[config.mk]
export PLATFORM = ihp-sg13g2
export DESIGN_NAME = cw_decoder
export DESIGN_NICKNAME = d
export VERILOG_FILES = /design/src/rtl/cw_decoder_pkg.sv /design/src/rtl/cw_decoder_morse_rom.sv /design/src/rtl/cw_decoder.sv
export SDC_FILE = /design/constraint.sdc
export NUM_CORES = 1
export LEC_CHECK = 0
export ABC_AREA = 1
export BUFFER_PORTS_ARGS = -buffer_cell sg13g2_buf_2
export CAP_MARGIN = 20
export CORE_ASPECT_RATIO = 0.6
export CORE_MARGIN = 20
export CORE_UTILIZATION = 40
export CTS_CLUSTER_DIAMETER = 30
export DETAILED_ROUTE_END_ITERATION = 10
export GPL_TIMING_DRIVEN = 0
export HOLD_SLACK_MARGIN = 0.03
export SYNTH_ARGS = -nofsm -noshare
export SYNTH_HDL_FRONTEND = slang
export SYNTH_HIERARCHICAL = 1
export SYNTH_SLANG_ARGS = --single-unit
[constraint.sdc]
create_clock -name clk -period 2 [get_ports clk]
set_input_delay 0.4 -clock clk [delete_from_list [all_inputs] [get_ports clk]]
set_output_delay 0.4 -clock clk [all_outputs]
set_load 0.1 [all_outputs]
[src/rtl/cw_decoder_pkg.sv]
// Shared types and constants for the CW (Morse) receive decoder and the
// symbol/ASCII table it shares with future sender logic.
package cw_pkg;

  localparam int SYM_W          = 7;
  localparam int DEBOUNCE_LIMIT = 14;

  localparam logic [7:0]       ASCII_SPACE = 8'h20;
  localparam logic [7:0]       ASCII_STAR  = 8'h2A;
  localparam logic [7:0]       ASCII_QMARK = 8'h3F;
  localparam logic [SYM_W-1:0] SYM_EMPTY   = 7'b0000001;

  typedef enum logic [2:0] {
    ST_IDLE      = 3'd0,
    ST_MARK      = 3'd1,
    ST_SPACE     = 3'd2,
    ST_EMIT_CHAR = 3'd3,
    ST_GAP       = 3'd4,
    ST_EMIT_WORD = 3'd5,
    ST_LONG      = 3'd6
  } cw_state_e;

endpackage

[src/rtl/cw_decoder_morse_rom.sv]
// Leading-one Morse symbol (dot=0, dash=1, first element nearest the marker)
// to ASCII. Codes outside the table map to '?'.
module morse_rom
  import cw_pkg::*;
(
  input  logic [SYM_W-1:0] i_symbol,
  output logic [7:0]       o_ascii
);

  // symbol lookup
  always_comb begin
    o_ascii = ASCII_QMARK;
    case (i_symbol)
      7'h05: o_ascii = 8'h41;  7'h18: o_ascii = 8'h42;  7'h1A: o_ascii = 8'h43;
      7'h0C: o_ascii = 8'h44;  7'h02: o_ascii = 8'h45;  7'h12: o_ascii = 8'h46;
      7'h0E: o_ascii = 8'h47;  7'h10: o_ascii = 8'h48;  7'h04: o_ascii = 8'h49;
      7'h17: o_ascii = 8'h4A;  7'h0D: o_ascii = 8'h4B;  7'h14: o_ascii = 8'h4C;
      7'h07: o_ascii = 8'h4D;  7'h06: o_ascii = 8'h4E;  7'h0F: o_ascii = 8'h4F;
      7'h16: o_ascii = 8'h50;  7'h1D: o_ascii = 8'h51;  7'h0A: o_ascii = 8'h52;
      7'h08: o_ascii = 8'h53;  7'h03: o_ascii = 8'h54;  7'h09: o_ascii = 8'h55;
      7'h11: o_ascii = 8'h56;  7'h0B: o_ascii = 8'h57;  7'h19: o_ascii = 8'h58;
      7'h1B: o_ascii = 8'h59;  7'h1C: o_ascii = 8'h5A;
      7'h3F: o_ascii = 8'h30;  7'h2F: o_ascii = 8'h31;  7'h27: o_ascii = 8'h32;
      7'h23: o_ascii = 8'h33;  7'h21: o_ascii = 8'h34;  7'h20: o_ascii = 8'h35;
      7'h30: o_ascii = 8'h36;  7'h38: o_ascii = 8'h37;  7'h3C: o_ascii = 8'h38;
      7'h3E: o_ascii = 8'h39;
      7'h55: o_ascii = 8'h2E;  7'h73: o_ascii = 8'h2C;  7'h4C: o_ascii = 8'h3F;
      7'h32: o_ascii = 8'h2F;  7'h31: o_ascii = 8'h3D;
      default: o_ascii = ASCII_QMARK;
    endcase
  end

endmodule

[src/rtl/cw_decoder.sv]
// Morse receive decoder: debounced key envelope -> mark/space timing in 1 ms
// ticks -> ASCII bytes on a valid/ready stream. Define CW_ADAPTIVE_EN for speed tracking.
module cw_decoder
  import cw_pkg::*;
#(
  parameter int CLKS_PER_MS  = 76800,
  parameter int DEBOUNCE_MS  = 3,
  parameter int MAX_ELEMENTS = 6
) (
  input  logic       clk,
  input  logic       rstb,
  input  logic       key_in,
  input  logic [9:0] DotOnTime,
  output logic [7:0] char_data,
  output logic       char_valid,
  input  logic       char_ready,
  output logic       overrun,
  input  logic       clr_overrun,
  output logic [9:0] dot_est
);

  localparam int TW     = (CLKS_PER_MS > 1) ? $clog2(CLKS_PER_MS) : 1;
  localparam int DB_EFF = (DEBOUNCE_MS > DEBOUNCE_LIMIT) ? DEBOUNCE_LIMIT :
                          ((DEBOUNCE_MS < 1) ? 1 : DEBOUNCE_MS);
  localparam logic [TW-1:0] TICK_LAST = TW'(CLKS_PER_MS - 1);
  localparam logic [3:0]    DB_LAST   = 4'(DB_EFF - 1);
  localparam logic [2:0]    MAX_ELEM  = 3'(MAX_ELEMENTS);

  logic            r_key_meta, r_key_s, r_key_db, r_key_db_d;
  logic [TW-1:0]   r_tick_cnt;
  logic [3:0]      r_db_cnt;
  logic [12:0]     r_dur;
  logic [SYM_W-1:0] r_symbol;
  logic [2:0]      r_elem_cnt;
  logic            r_err;
  cw_state_e       r_state;

  logic        w_tick, w_rise, w_fall, w_bit, w_emit;
  logic [9:0]  w_d;
  logic [12:0] w_t_dash, w_t_word, w_t_stuck;
  logic [13:0] w_t_stuck_w;
  logic [7:0]  w_rom_byte, w_byte;

  assign w_tick = (r_tick_cnt == TICK_LAST);
  assign w_rise = r_key_db & ~r_key_db_d;
  assign w_fall = ~r_key_db & r_key_db_d;

  // T_CHAR equals T_DASH; T_STUCK is clamped to what the saturating dur can reach
  assign w_d         = (dot_est == 10'd0) ? 10'd1 : dot_est;
  assign w_t_dash    = {2'b00, w_d, 1'b0};
  assign w_t_word    = {3'b000, w_d} + {1'b0, w_d, 2'b00};
  assign w_t_stuck_w = {1'b0, w_d, 3'b000} + {3'b000, w_d, 1'b0};
  assign w_t_stuck   = w_t_stuck_w[13] ? 13'h1FFF : w_t_stuck_w[12:0];
  assign w_bit       = (r_dur >= w_t_dash);
  assign w_emit      = (r_state == ST_EMIT_CHAR) || (r_state == ST_EMIT_WORD);

  morse_rom u_rom (.i_symbol(r_symbol), .o_ascii(w_rom_byte));

  // byte selection for the emit states
  always_comb begin
    w_byte = ASCII_SPACE;
    if (r_state == ST_EMIT_CHAR) begin
      w_byte = r_err ? ASCII_STAR : w_rom_byte;
    end else begin
      w_byte = ASCII_SPACE;
    end
  end

  // synchroniser, ms tick and debounce
  always_ff @(posedge clk) begin
    if (!rstb) begin
      r_key_meta <= 1'b0;
      r_key_s    <= 1'b0;
      r_key_db   <= 1'b0;
      r_key_db_d <= 1'b0;
      r_tick_cnt <= '0;
      r_db_cnt   <= 4'd0;
    end else begin
      r_key_meta <= key_in;
      r_key_s    <= r_key_meta;
      r_key_db_d <= r_key_db;
      r_tick_cnt <= w_tick ? '0 : r_tick_cnt + TW'(1);
      if (r_key_s == r_key_db) begin
        r_db_cnt <= 4'd0;
      end else if (w_tick) begin
        if (r_db_cnt == DB_LAST) begin
          r_key_db <= r_key_s;
          r_db_cnt <= 4'd0;
        end else begin
          r_db_cnt <= r_db_cnt + 4'd1;
        end
      end
    end
  end

  // duration counter and element/character FSM
  always_ff @(posedge clk) begin
    if (!rstb) begin
      r_state    <= ST_IDLE;
      r_dur      <= 13'd0;
      r_symbol   <= SYM_EMPTY;
      r_elem_cnt <= 3'd0;
      r_err      <= 1'b0;
    end else begin
      if (w_rise || w_fall) begin
        r_dur <= 13'd0;
      end else if (w_tick && (r_dur != 13'h1FFF)) begin
        r_dur <= r_dur + 13'd1;
      end
      case (r_state)
        ST_IDLE: if (w_rise) r_state <= ST_MARK;
        ST_MARK: begin
          if (w_fall) begin
            if (r_elem_cnt == MAX_ELEM) begin
              r_err <= 1'b1;
            end else begin
              r_symbol   <= {r_symbol[SYM_W-2:0], w_bit};
              r_elem_cnt <= r_elem_cnt + 3'd1;
            end
            r_state <= ST_SPACE;
          end else if (r_dur >= w_t_stuck) begin
            r_state <= ST_LONG;
          end
        end
        ST_SPACE: begin
          if (w_rise) r_state <= ST_MARK;
          else if (w_tick && (r_dur == w_t_dash)) r_state <= ST_EMIT_CHAR;
        end
        // a rise landing on the emit clk still starts the next character
        ST_EMIT_CHAR: begin
          r_symbol   <= SYM_EMPTY;
          r_elem_cnt <= 3'd0;
          r_err      <= 1'b0;
          r_state    <= w_rise ? ST_MARK : ST_GAP;
        end
        ST_GAP: begin
          if (w_rise) r_state <= ST_MARK;
          else if (w_tick && (r_dur == w_t_word)) r_state <= ST_EMIT_WORD;
        end
        ST_EMIT_WORD: r_state <= w_rise ? ST_MARK : ST_IDLE;
        ST_LONG: begin
          r_symbol   <= SYM_EMPTY;
          r_elem_cnt <= 3'd0;
          r_err      <= 1'b0;
          if (w_fall) r_state <= ST_IDLE;
        end
        default: r_state <= ST_IDLE;
      endcase
    end
  end

  // output byte register with overrun flag
  always_ff @(posedge clk) begin
    if (!rstb) begin
      char_data  <= 8'h00;
      char_valid <= 1'b0;
      overrun    <= 1'b0;
    end else begin
      if (w_emit && (!char_valid || char_ready)) begin
        char_data  <= w_byte;
        char_valid <= 1'b1;
      end else if (char_ready) begin
        char_valid <= 1'b0;
      end
      if (w_emit && char_valid && !char_ready) begin
        overrun <= 1'b1;
      end else if (clr_overrun) begin
        overrun <= 1'b0;
      end
    end
  end

`ifdef CW_ADAPTIVE_EN
  logic [9:0]  r_dot_est;
  logic [13:0] w_est_base, w_est_add, w_est_sum;
  logic [9:0]  w_est_next;

  // exponential average; dashes contribute roughly mark*5/32
  always_comb begin
    w_est_base = {4'd0, r_dot_est} - {6'd0, r_dot_est[9:2]};
    if (w_bit) begin
      w_est_add = {4'd0, r_dur[12:3]} + {6'd0, r_dur[12:5]};
    end else begin
      w_est_add = {3'd0, r_dur[12:2]};
    end
    w_est_sum = w_est_base + w_est_add;
    if (w_est_sum > 14'd1023) begin
      w_est_next = 10'd1023;
    end else if (w_est_sum == 14'd0) begin
      w_est_next = 10'd1;
    end else begin
      w_est_next = w_est_sum[9:0];
    end
  end

  // estimate update on each classified element
  always_ff @(posedge clk) begin
    if (!rstb) begin
      r_dot_est <= DotOnTime;
    end else if ((r_state == ST_MARK) && w_fall) begin
      r_dot_est <= w_est_next;
    end else begin
      r_dot_est <= r_dot_est;
    end
  end

  assign dot_est = r_dot_est;
`else
  assign dot_est = DotOnTime;
`endif

endmodule

==> results.toml, run 1 <==
[min_path]
min_path_type = "reg -> reg"
hold_end = "r_key_s$_SDFF_PN0_"
min_from = "r_key_meta$_SDFF_PN0_"
whs_path_depth = 2

[yosys]
synth_warnings = 4
syn_inst = 676
synthDistinctLibCells = 36
synth_area_um2 = 8310
synth_most_common_cell = "nand2_1"
ys_ff_latch = 62
synth_flop_cell = "dfrbpq_1"
ys_seq_area_share_pct = 36.5
synth_common_cells = "132 x nand2_1, 97 x nor2_1, 79 x inv_1"
yosysTopAreaCell = "dfrbpq_1"
synth_area_per_cell_um2 = 12.3
yosys.area.top_type_share_pct = 36.5
synth_area_leaders = "dfrbpq_1 37%, nand2_1 12%, nor2_1 8.5%, inv_1 5.2%, nor3_1 5.1%"

[routing]
first_iter_violations = 228
post_drt_wl_per_cell_um = 20.5
drc = 0
via_per_inst = 5.52
drt_first_pass_iters = 4
wirelength_um = 16900
drtAntennaViolNets = 0
vias = 4544

[sta]
drv_slew = 0
min_period_ns = 1.91
drv_fanout = 1
hold_viol_final = 0
timing.hold.ws_ns = 0.250
setup-violations-final = 0
rsz0062_at_grt = "true"
worstMarginPinSlew_ns = 0.287
setup_ws_ns = 0.0899
fin_skew_ns = 0.00428
fin_crit_sh_pct = 95.5
max_freq_mhz = 524
slew_headroom_pct = 88.5

[setup_path]
required_ns = 2.17
reg2reg_from = "r_tick_cnt[0]$_SDFF_PP0_"
critical_path_class = "in -> reg"
crit_fanout = 5
critPathLaunchType = "input pin"
reg2regPathDepth = 19
cp-end-kind = "flop"
worstPathArrival_ns = 2.09
reg2reg_slack_ns = 0.10
r2r-end = "r_state[2]$_SDFFE_PN0P_"

[placed_design]
gp_congestion = 0.467
place_hpwl_um = 13300
portBuffers = 30
placed_area_um2 = 9130
dp_slack_ns = -0.442

[final_layout]
multi_input_area_um2 = 4470
n_fill_cell = 1153
synthToLayoutAreaGrowth_pct = 23.8
final_util_pct = 52.4
n_antenna_cell = 0
stdcell_area_um2 = 10300
drive_above_1_share_pct = 17.3
seq_area_um2 = 3040
nets = 838

[clock_network]
cts_max_path_buffers = 2
cts_tree = "done"
cts_made_buffers = 17
clock_latency_ns = 0.29
clk_pin_slew_ns = 0.03
cts-root-buf = "buf_8"
cts_sinks = 62
cts.htree.levels = 4
ctsHoldBuffers = 0

[global_routing]
grt_max_degree = 17
antenna_found_initial = 0
grtUsageTotal_pct = 6.68
grt_pass1_wl_um = 27500
grt_overflow_total = 0
grt_pass1_vias = 4643

[floorplanning]
start_util_pct = 42.3
die_h_um = 152
taps = 0
die_area_um2 = 34300
rows = 28
coreArea_um2 = 19700
die_x_um = 226
io_pins = 35

[job]
max-cap-violations = 0

[power_and_ir_drop]
leakage_nw = 641
power_density_nw_per_um2 = 404
peakVddDrop_v = 0.0114

[status]
violations = "fanout limit"
status = "finished with violations"
worst max-delay path, stage by stage:
cell,delay [ns]
buf_8,0.07
inv_8,0.03
nand2_2,0.08
nor2_2,0.08
nand3_1,0.15
nand3_1,0.11
nand2_2,0.07
xnor2_1,0.12
nor4_2,0.18
nand3_1,0.15
nor4_2,0.11
nand4_1,0.18
a21oi_2,0.14
nand2_2,0.09
nand2_1,0.04
nor2b_2,0.09
logic make-up (layout without fill, tap and decap cells):
logic type / after synthesis / count (layout) / share of synthesized area, %
compound gates: 85 / 85 / 9.80
xor+xnor: 24 / 24 / 4.19
buf+inv: 121 / 207 / 11.0
flops: 62 / 62 / 36.5
other cells: 2 / 63 / 0.175
simple gates: 382 / 382 / 38.3
per-stage QoR:
step                      TNS, ns  power, mW  cells
after global routing       -0.279       4.30    823
after floorplan                 0       2.34    737
after global placement     -0.848       2.47    767
final                           0       4.16    823
after detailed placement    -1.25       2.50    781
after CTS                       0       4.15    804
placed cells by master, fill, tap and decap left out, types with 6 or more instances in the layout:
cell type,count
xnor2_1,20
buf_16,18
inv_1,78
dfrbpq_1,58
tiehi,62
nand4_1,6
nor2b_2,7
nor2_2,11
a21oi_1,40
buf_1,55
nor2_1,91
nand3_1,33
nand2_1,114
buf_8,9
nor4_1,9
nand2b_1,11
o21ai_1,28
buf_2,31
nor3_1,45
nand2_2,38
a22oi_1,10
cell type report:
class	count	area share, %
multi-input combinational	491	43.5
inverter	88	5.25
tie	63	4.44
timing repair buffer	67	5.83
clock buffer	17	7.28
clock inverter	2	0.106
sequential	62	29.6
buffer	33	4.05
sequential cells by signal, indices dropped and copies added, names as in the netlist, 3 cells and up:
name / count
r_elem_cnt: 3
char_data: 8
r_state: 3
r_symbol: 7
r_tick_cnt: 17
r_dur: 13
r_db_cnt: 4
metal layers:
layer   GRT usage, %  wire length (um)  vias to the layer above
Metal3          12.3              8270                      104
Metal4             0               499                        2
Metal2          14.7              8110                     2003
Metal1             -                 -                     2435
Metal5             0                 4                        -
where the power goes:
| group | internal (mW) | total, mW | switching [mW] |
|---|---|---|---|
| sequential | 1.77 | 1.80 | 0.0320 |
| combinational | 0.236 | 0.726 | 0.489 |
| clock | 1.20 | 1.63 | 0.438 |
worst max path at each step:
stage,from,endpoint,slack (ns),cells after the start
3_3_place_gp,DotOnTime[7],r_state[1]$_SDFFE_PN0P_,-0.30,16
5_1_grt,DotOnTime[7],r_state[2]$_SDFFE_PN0P_,-0.07,16
4_1_cts,DotOnTime[5],r_state[2]$_SDFFE_PN0P_,0.004,21
6_report,DotOnTime[5],r_state[2]$_SDFFE_PN0P_,0.09,16
2_1_floorplan,DotOnTime[6],r_state[2]$_SDFFE_PN0P_,0.14,18
3_5_place_dp,DotOnTime[5],r_state[2]$_SDFFE_PN0P_,-0.44,29
timing repair:
action	in CTS	in global routing
endpoints found under the setup margin	3	19
gates resized for setup	11	43
setup buffers	4	19
pin swaps	3	21
(Power assumes the default switching activity.)
==> inputs of run 2 (changes only) <==
--- a/config.mk
+++ b/config.mk
@@ -14,7 +14,7 @@
 export CTS_CLUSTER_DIAMETER = 30
 export DETAILED_ROUTE_END_ITERATION = 10
 export GPL_TIMING_DRIVEN = 0
-export HOLD_SLACK_MARGIN = 0.03
+export HOLD_SLACK_MARGIN = 0.15
 export SYNTH_ARGS = -nofsm -noshare
 export SYNTH_HDL_FRONTEND = slang
 export SYNTH_HIERARCHICAL = 1
==> constraint.sdc (replaced) <==
create_clock -name clk -period 1.8 [get_ports clk]
set_input_delay 0.36 -clock clk [delete_from_list [all_inputs] [get_ports clk]]
set_output_delay 0.36 -clock clk [all_outputs]
set_load 0.1 [all_outputs]
==> results.toml, run 2 (same netlist as run 1, synthesis figures left out) <==
[sta]
setup_ws_ns = -0.203
rsz0062_at_grt = "true"
slew_headroom_pct = 89.3
drv_fanout = 1
hold_viol_final = 0
setup-violations-final = 13
fin_skew_ns = 0.00894
min_period_ns = 2.00
max_freq_mhz = 499
fin_crit_sh_pct = 111
drv_slew = 0
worstMarginPinSlew_ns = 0.268

[routing]
via_per_inst = 5.43
post_drt_wl_per_cell_um = 20.5
wl_metal2_um = 9360
metal3_length_um = 8480
first_iter_violations = 323
drc = 0
vias = 4826
drt_first_pass_iters = 4
drtAntennaViolNets = 0
wl_metal4_um = 347
wirelength_um = 18200

[final_layout]
drive_above_1_share_pct = 19.4
final_util_pct = 55.5
n_antenna_cell = 0
reg_top3 = "r_tick_cnt (17), r_dur (13), char_data (8)"
largest_reg_flops = 17
instances_no_fill = 888
mostFrequentLayoutCell = "buf_1"
layout_common_cells = "114 x buf_1, 113 x nand2_1, 84 x nor2_1, 75 x inv_1, 62 x tiehi"
synthToLayoutAreaGrowth_pct = 31.1
largest_register = "r_tick_cnt"
stdcell_area_um2 = 10900
nets = 903

[floorplanning]
taps = 0
start_util_pct = 42.3
die_x_um = 226
rows = 28
coreArea_um2 = 19700
io_pins = 35
die_h_um = 152
die_area_um2 = 34300

[min_path]
whs_path_depth = 3
min_from = "key_in"
min_path_type = "in -> reg"

[status]
violations = "fanout limit, setup timing"
status = "finished with violations"

[global_routing]
grt_pass1_vias = 4894
antenna_found_initial = 0
grt_max_degree = 17
grtUsageTotal_pct = 7.16
grt_pass1_wl_um = 29500
grt_overflow_total = 0

[clock_network]
clock_latency_ns = 0.29
cts.htree.levels = 4
cts_sinks = 62
clk_pin_slew_ns = 0.03
cts_max_path_buffers = 2
cts_tree = "done"
cts_made_buffers = 17
ctsHoldBuffers = 0
cts-root-buf = "buf_8"

[placed_design]
dp_cells = 781
place_hpwl_um = 13500
gp_congestion = 0.479
dp_slack_ns = -0.645
placed_area_um2 = 9190
portBuffers = 30

[power_and_ir_drop]
peakVddDrop_v = 0.00435
power_density_nw_per_um2 = 425
leakage_nw = 612
fin_total_pwr_mw = 4.63

[setup_path]
reg2reg_from = "r_tick_cnt[0]$_SDFF_PP0_"
reg2regPathDepth = 20
required_ns = 1.97
crit_top_cell = "nand2_2"
worstPathArrival_ns = 2.18
cp_cell_sequence = "nand2_2, inv_4, nand2_2, nor2b_2, nand2_2, nor2b_2, nand2_2, buf_2, nor2b_2, nand2_2, nor2b_2, nand2_2, nor2_2, nand3_1, nor4_2, nand4_1, a21oi_2, nand2_2, nand2_1, nor2b_2"
crit_path_start = "r_tick_cnt[0]$_SDFF_PP0_"
critPathLaunchType = "flop"
cp-end-kind = "flop"
critical_path_class = "reg -> reg"
crit_fanout = 4
crit_path_max_incr_delay_ns = 0.23
crit_path_top_delay_cell = "nand4_1"

[job]
max-cap-violations = 0
run 2: cell count changes in the layout (fill, tap and decap cells not counted), moves of 4 or more:
cell	before	now
buf_1	55	114
buf_2	31	36
inv_2	5	9
nor2_1	91	84
nor2_2	11	18
nor3_1	45	36
nor3_2	3	12
run 2: routing by layer:
metal / GRT usage [%] / vias to the layer above / share of wire, %
Metal5: 0 / - / 0.093
Metal4: 0 / 2 / 1.9
Metal3: 12.6 / 107 / 47
Metal2: 16.4 / 2138 / 51
Metal1: - / 2579 / -
run 2: power by group:
part	switching, mW	internal, mW
Clock	0.504	1.33
Combinational	0.539	0.258
Sequential	0.0359	1.96
run 2: repair_timing:
action,4_1_cts,5_1_grt
pin swaps,14,20
hold endpoints to repair,0,0
setup endpoints to repair,15,37
setup buffers,82,30
gates resized for setup,32,42
run 2: layout make-up:
type	count	area, um^2
Buffer	31	426
Clock buffer	17	749
Clock inverter	2	10.9
Fill cell	1116	8760
Inverter	88	535
Multi-Input combinational cell	491	4590
Sequential cell	62	3050
Tie cell	63	457
Timing Repair Buffer	134	1090
run 2: worst max-delay path: cells and delay by family (launching register included):
family                 cells  cell delay [ns]
AO/OA/AOI/OAI              1             0.16
buffers and inverters      2             0.12
flip-flops                 1             0.19
AND/OR/NAND/NOR           17             1.40
run 2: path summary, 6_finish.rpt:
kind / to / slack (ns)
hold reg to reg: r_key_s$_SDFF_PN0_ / 0.26
hold / removal: r_key_meta$_SDFF_PN0_ / 0.21
setup / recovery: r_state[2]$_SDFFE_PN0P_ / -0.20
setup reg to reg: r_state[2]$_SDFFE_PN0P_ / -0.20
run 2: metrics by stage:
step,hold WS (ns),setup TNS [ns]
after CTS,0.202,-0.646
after detailed placement,0.253,-2.58
final,0.215,-1.07
after global routing,0.193,-3.92
after floorplan,0.241,0
after global placement,0.248,-1.54
==> inputs of run 3 (changes only) <==
==> constraint.sdc (replaced) <==
create_clock -name clk -period 2.3 [get_ports clk]
set_input_delay 0.46 -clock clk [delete_from_list [all_inputs] [get_ports clk]]
set_output_delay 0.46 -clock clk [all_outputs]
set_load 0.1 [all_outputs]
==> results.toml, run 3 (same netlist as run 1, synthesis figures left out) <==
[status]
status = "finished with violations"
violations = "fanout limit"

[setup_path]
r2r-end = "r_state[2]$_SDFFE_PN0P_"
reg2reg_slack_ns = 0.25
reg2regPathDepth = 19
cp_cell_sequence = "buf_2, inv_2, nand2_2, nand2_2, nor2_1, nand2_1, nand2_1, nand2_1, nand2_2, nand2_2, buf_4, buf_4, xnor2_1, nor2_2, nand3_1, nor4_2, nand4_1, a21oi_2, nand2_2, nand2_1, nor2b_2"
worstPathArrival_ns = 2.26
crit_path_start = "DotOnTime[5]"
crit_fanout = 8
crit_top_cell = "nand2_2"
critPathTopFamily = "simple AND/OR/NAND/NOR gates"
crit_path_top_delay_cell = "nand4_1"
crit_buf_inv = 4
required_ns = 2.47
critical_path_class = "in -> reg"
crit_cells = 21
crit_path_max_incr_delay_ns = 0.18
crit_path_end = "r_state[2]$_SDFFE_PN0P_"
critPathLaunchType = "input pin"
reg2reg_from = "r_tick_cnt[0]$_SDFF_PP0_"
cp-end-kind = "flop"

[clock_network]
cts_sinks = 62
clock_latency_ns = 0.29
cts-root-buf = "buf_8"
cts.htree.levels = 4
clk_pin_slew_ns = 0.03
cts_max_path_buffers = 2
cts_made_buffers = 17
ctsHoldBuffers = 0
cts_tree = "done"

[power_and_ir_drop]
p_comb_share_pct = 16.8
leakage_nw = 655
power_frac_seq_pct = 43.6
fin_total_pwr_mw = 3.59
peakVddDrop_v = 0.00998
intPower_mw = 2.77
pwr-share-clk_pct = 39.6
power_switching_mw = 0.819
power_density_nw_per_um2 = 362
switching_share_pct = 22.8

[routing]
drt_first_pass_iters = 4
via_per_inst = 5.48
post_drt_wl_per_cell_um = 20.4
drtAntennaViolNets = 0
drc = 0
wirelength_um = 16300
vias = 4380
first_iter_violations = 212

[global_routing]
grtUsageTotal_pct = 6.59
antenna_found_initial = 0
grt_pass1_vias = 4597
grt_overflow_total = 0
grt_pass1_wl_um = 27200
grt_max_degree = 17

[sta]
max_freq_mhz = 480
setup-violations-final = 0
fin_skew_ns = 0.00431
drv_slew = 0
hold_viol_final = 0
drv_fanout = 1
rsz0062_at_grt = "false"
worstMarginPinSlew_ns = 0.287
fin_crit_sh_pct = 90.5
slew_headroom_pct = 88.5
min_period_ns = 2.08

[min_path]
min_path_type = "reg -> reg"
min_from = "r_key_meta$_SDFF_PN0_"

[final_layout]
instances_no_fill = 800
mostFrequentLayoutCell = "nand2_1"
nets = 815
n_antenna_cell = 0
largest_register = "r_tick_cnt"
reg_top3 = "r_tick_cnt (17), r_dur (13), char_data (8)"
layout_common_cells = "128 x nand2_1, 97 x nor2_1, 81 x inv_1, 62 x dfrbpq_1, 62 x tiehi"
largest_reg_flops = 17
synthToLayoutAreaGrowth_pct = 19.2
drive_above_1_share_pct = 13.4

[floorplanning]
start_util_pct = 42.3
die_area_um2 = 34300
die_h_um = 152
taps = 0
coreArea_um2 = 19700
die_x_um = 226
rows = 28
io_pins = 35

[placed_design]
portBuffers = 30
dp_cells = 781
gp_congestion = 0.467
place_hpwl_um = 13300

[job]
max-cap-violations = 0
-- run 3: cell types whose count changed in the layout (fill, tap and decap cells not counted), sizes merged --
cell	change
buf	-88
-- run 3: power groups by stage --
stage                     sequential (mW)  combinational [mW]  clock, mW
after floorplan                      1.66               0.379          0
after global placement               1.58               0.573          0
after detailed placement             1.58               0.595          0
after CTS                            1.57               0.599       1.45
after global routing                 1.57               0.663       1.48
final                                1.56               0.604       1.42
-- run 3: tightest hold or removal path, stage by stage (launching register included) --
cell,delay [ns]
dfrbpq_1,0.16
nand2_1,0.03
inv_1,0.02
-- run 3: worst min path at each step --
stage / cells past startpoint / slack [ns] / end
finish: 2 / 0.25 / r_key_s$_SDFF_PN0_
global route: 2 / 0.26 / r_key_s$_SDFF_PN0_
CTS: 2 / 0.25 / r_key_s$_SDFF_PN0_
detailed placement: 2 / 0.24 / r_key_s$_SDFF_PN0_
global placement: 2 / 0.24 / r_key_s$_SDFF_PN0_
floorplan: 2 / 0.24 / r_key_s$_SDFF_PN0_
-- run 3: metrics by stage --
| stage | worst slack, ns | hold WS (ns) | util (%) | instance area, um^2 | setup TNS, ns |
|---|---|---|---|---|---|
| CTS | 0.0963 | 0.250 | 50.3 | 9890 | 0 |
| floorplan | 0.380 | 0.241 | - | 8760 | 0 |
| global placement | -0.0619 | 0.244 | 45.9 | 9030 | -0.128 |
| finish | 0.218 | 0.250 | 50.4 | 9910 | 0 |
| global route | 0.0275 | 0.258 | 50.4 | 9910 | 0 |
| detailed placement | -0.202 | 0.244 | 46.4 | 9130 | -0.534 |
-- run 3: layout make-up --
cell class	count	area, um^2
fill	1187	9750
multi-input combinational	491	4370
sequential	62	3040
clock buffer	17	749
inverter	88	513
tie	63	457
buffer	33	397
timing repair buffer	44	381
clock inverter	2	10.9
-- run 3: per-layer routing --
| metal | vias to the layer above | share of wire, % | wire length [um] | track usage [%] |
|---|---|---|---|---|
| Metal1 | 2386 | - | - | - |
| Metal2 | 1908 | 48 | 7820 | 14.4 |
| Metal3 | 84 | 49 | 8060 | 12.1 |
| Metal4 | 2 | 2.6 | 418 | 0 |
| Metal5 | - | 0.025 | 4 | 0 |
-- run 3: repair_timing --
| item | 4_1_cts | 5_1_grt |
|---|---|---|
| endpoints found under the setup margin | 0 | 3 |
| gates resized for setup | 0 | 6 |
| setup buffers | 0 | 0 |
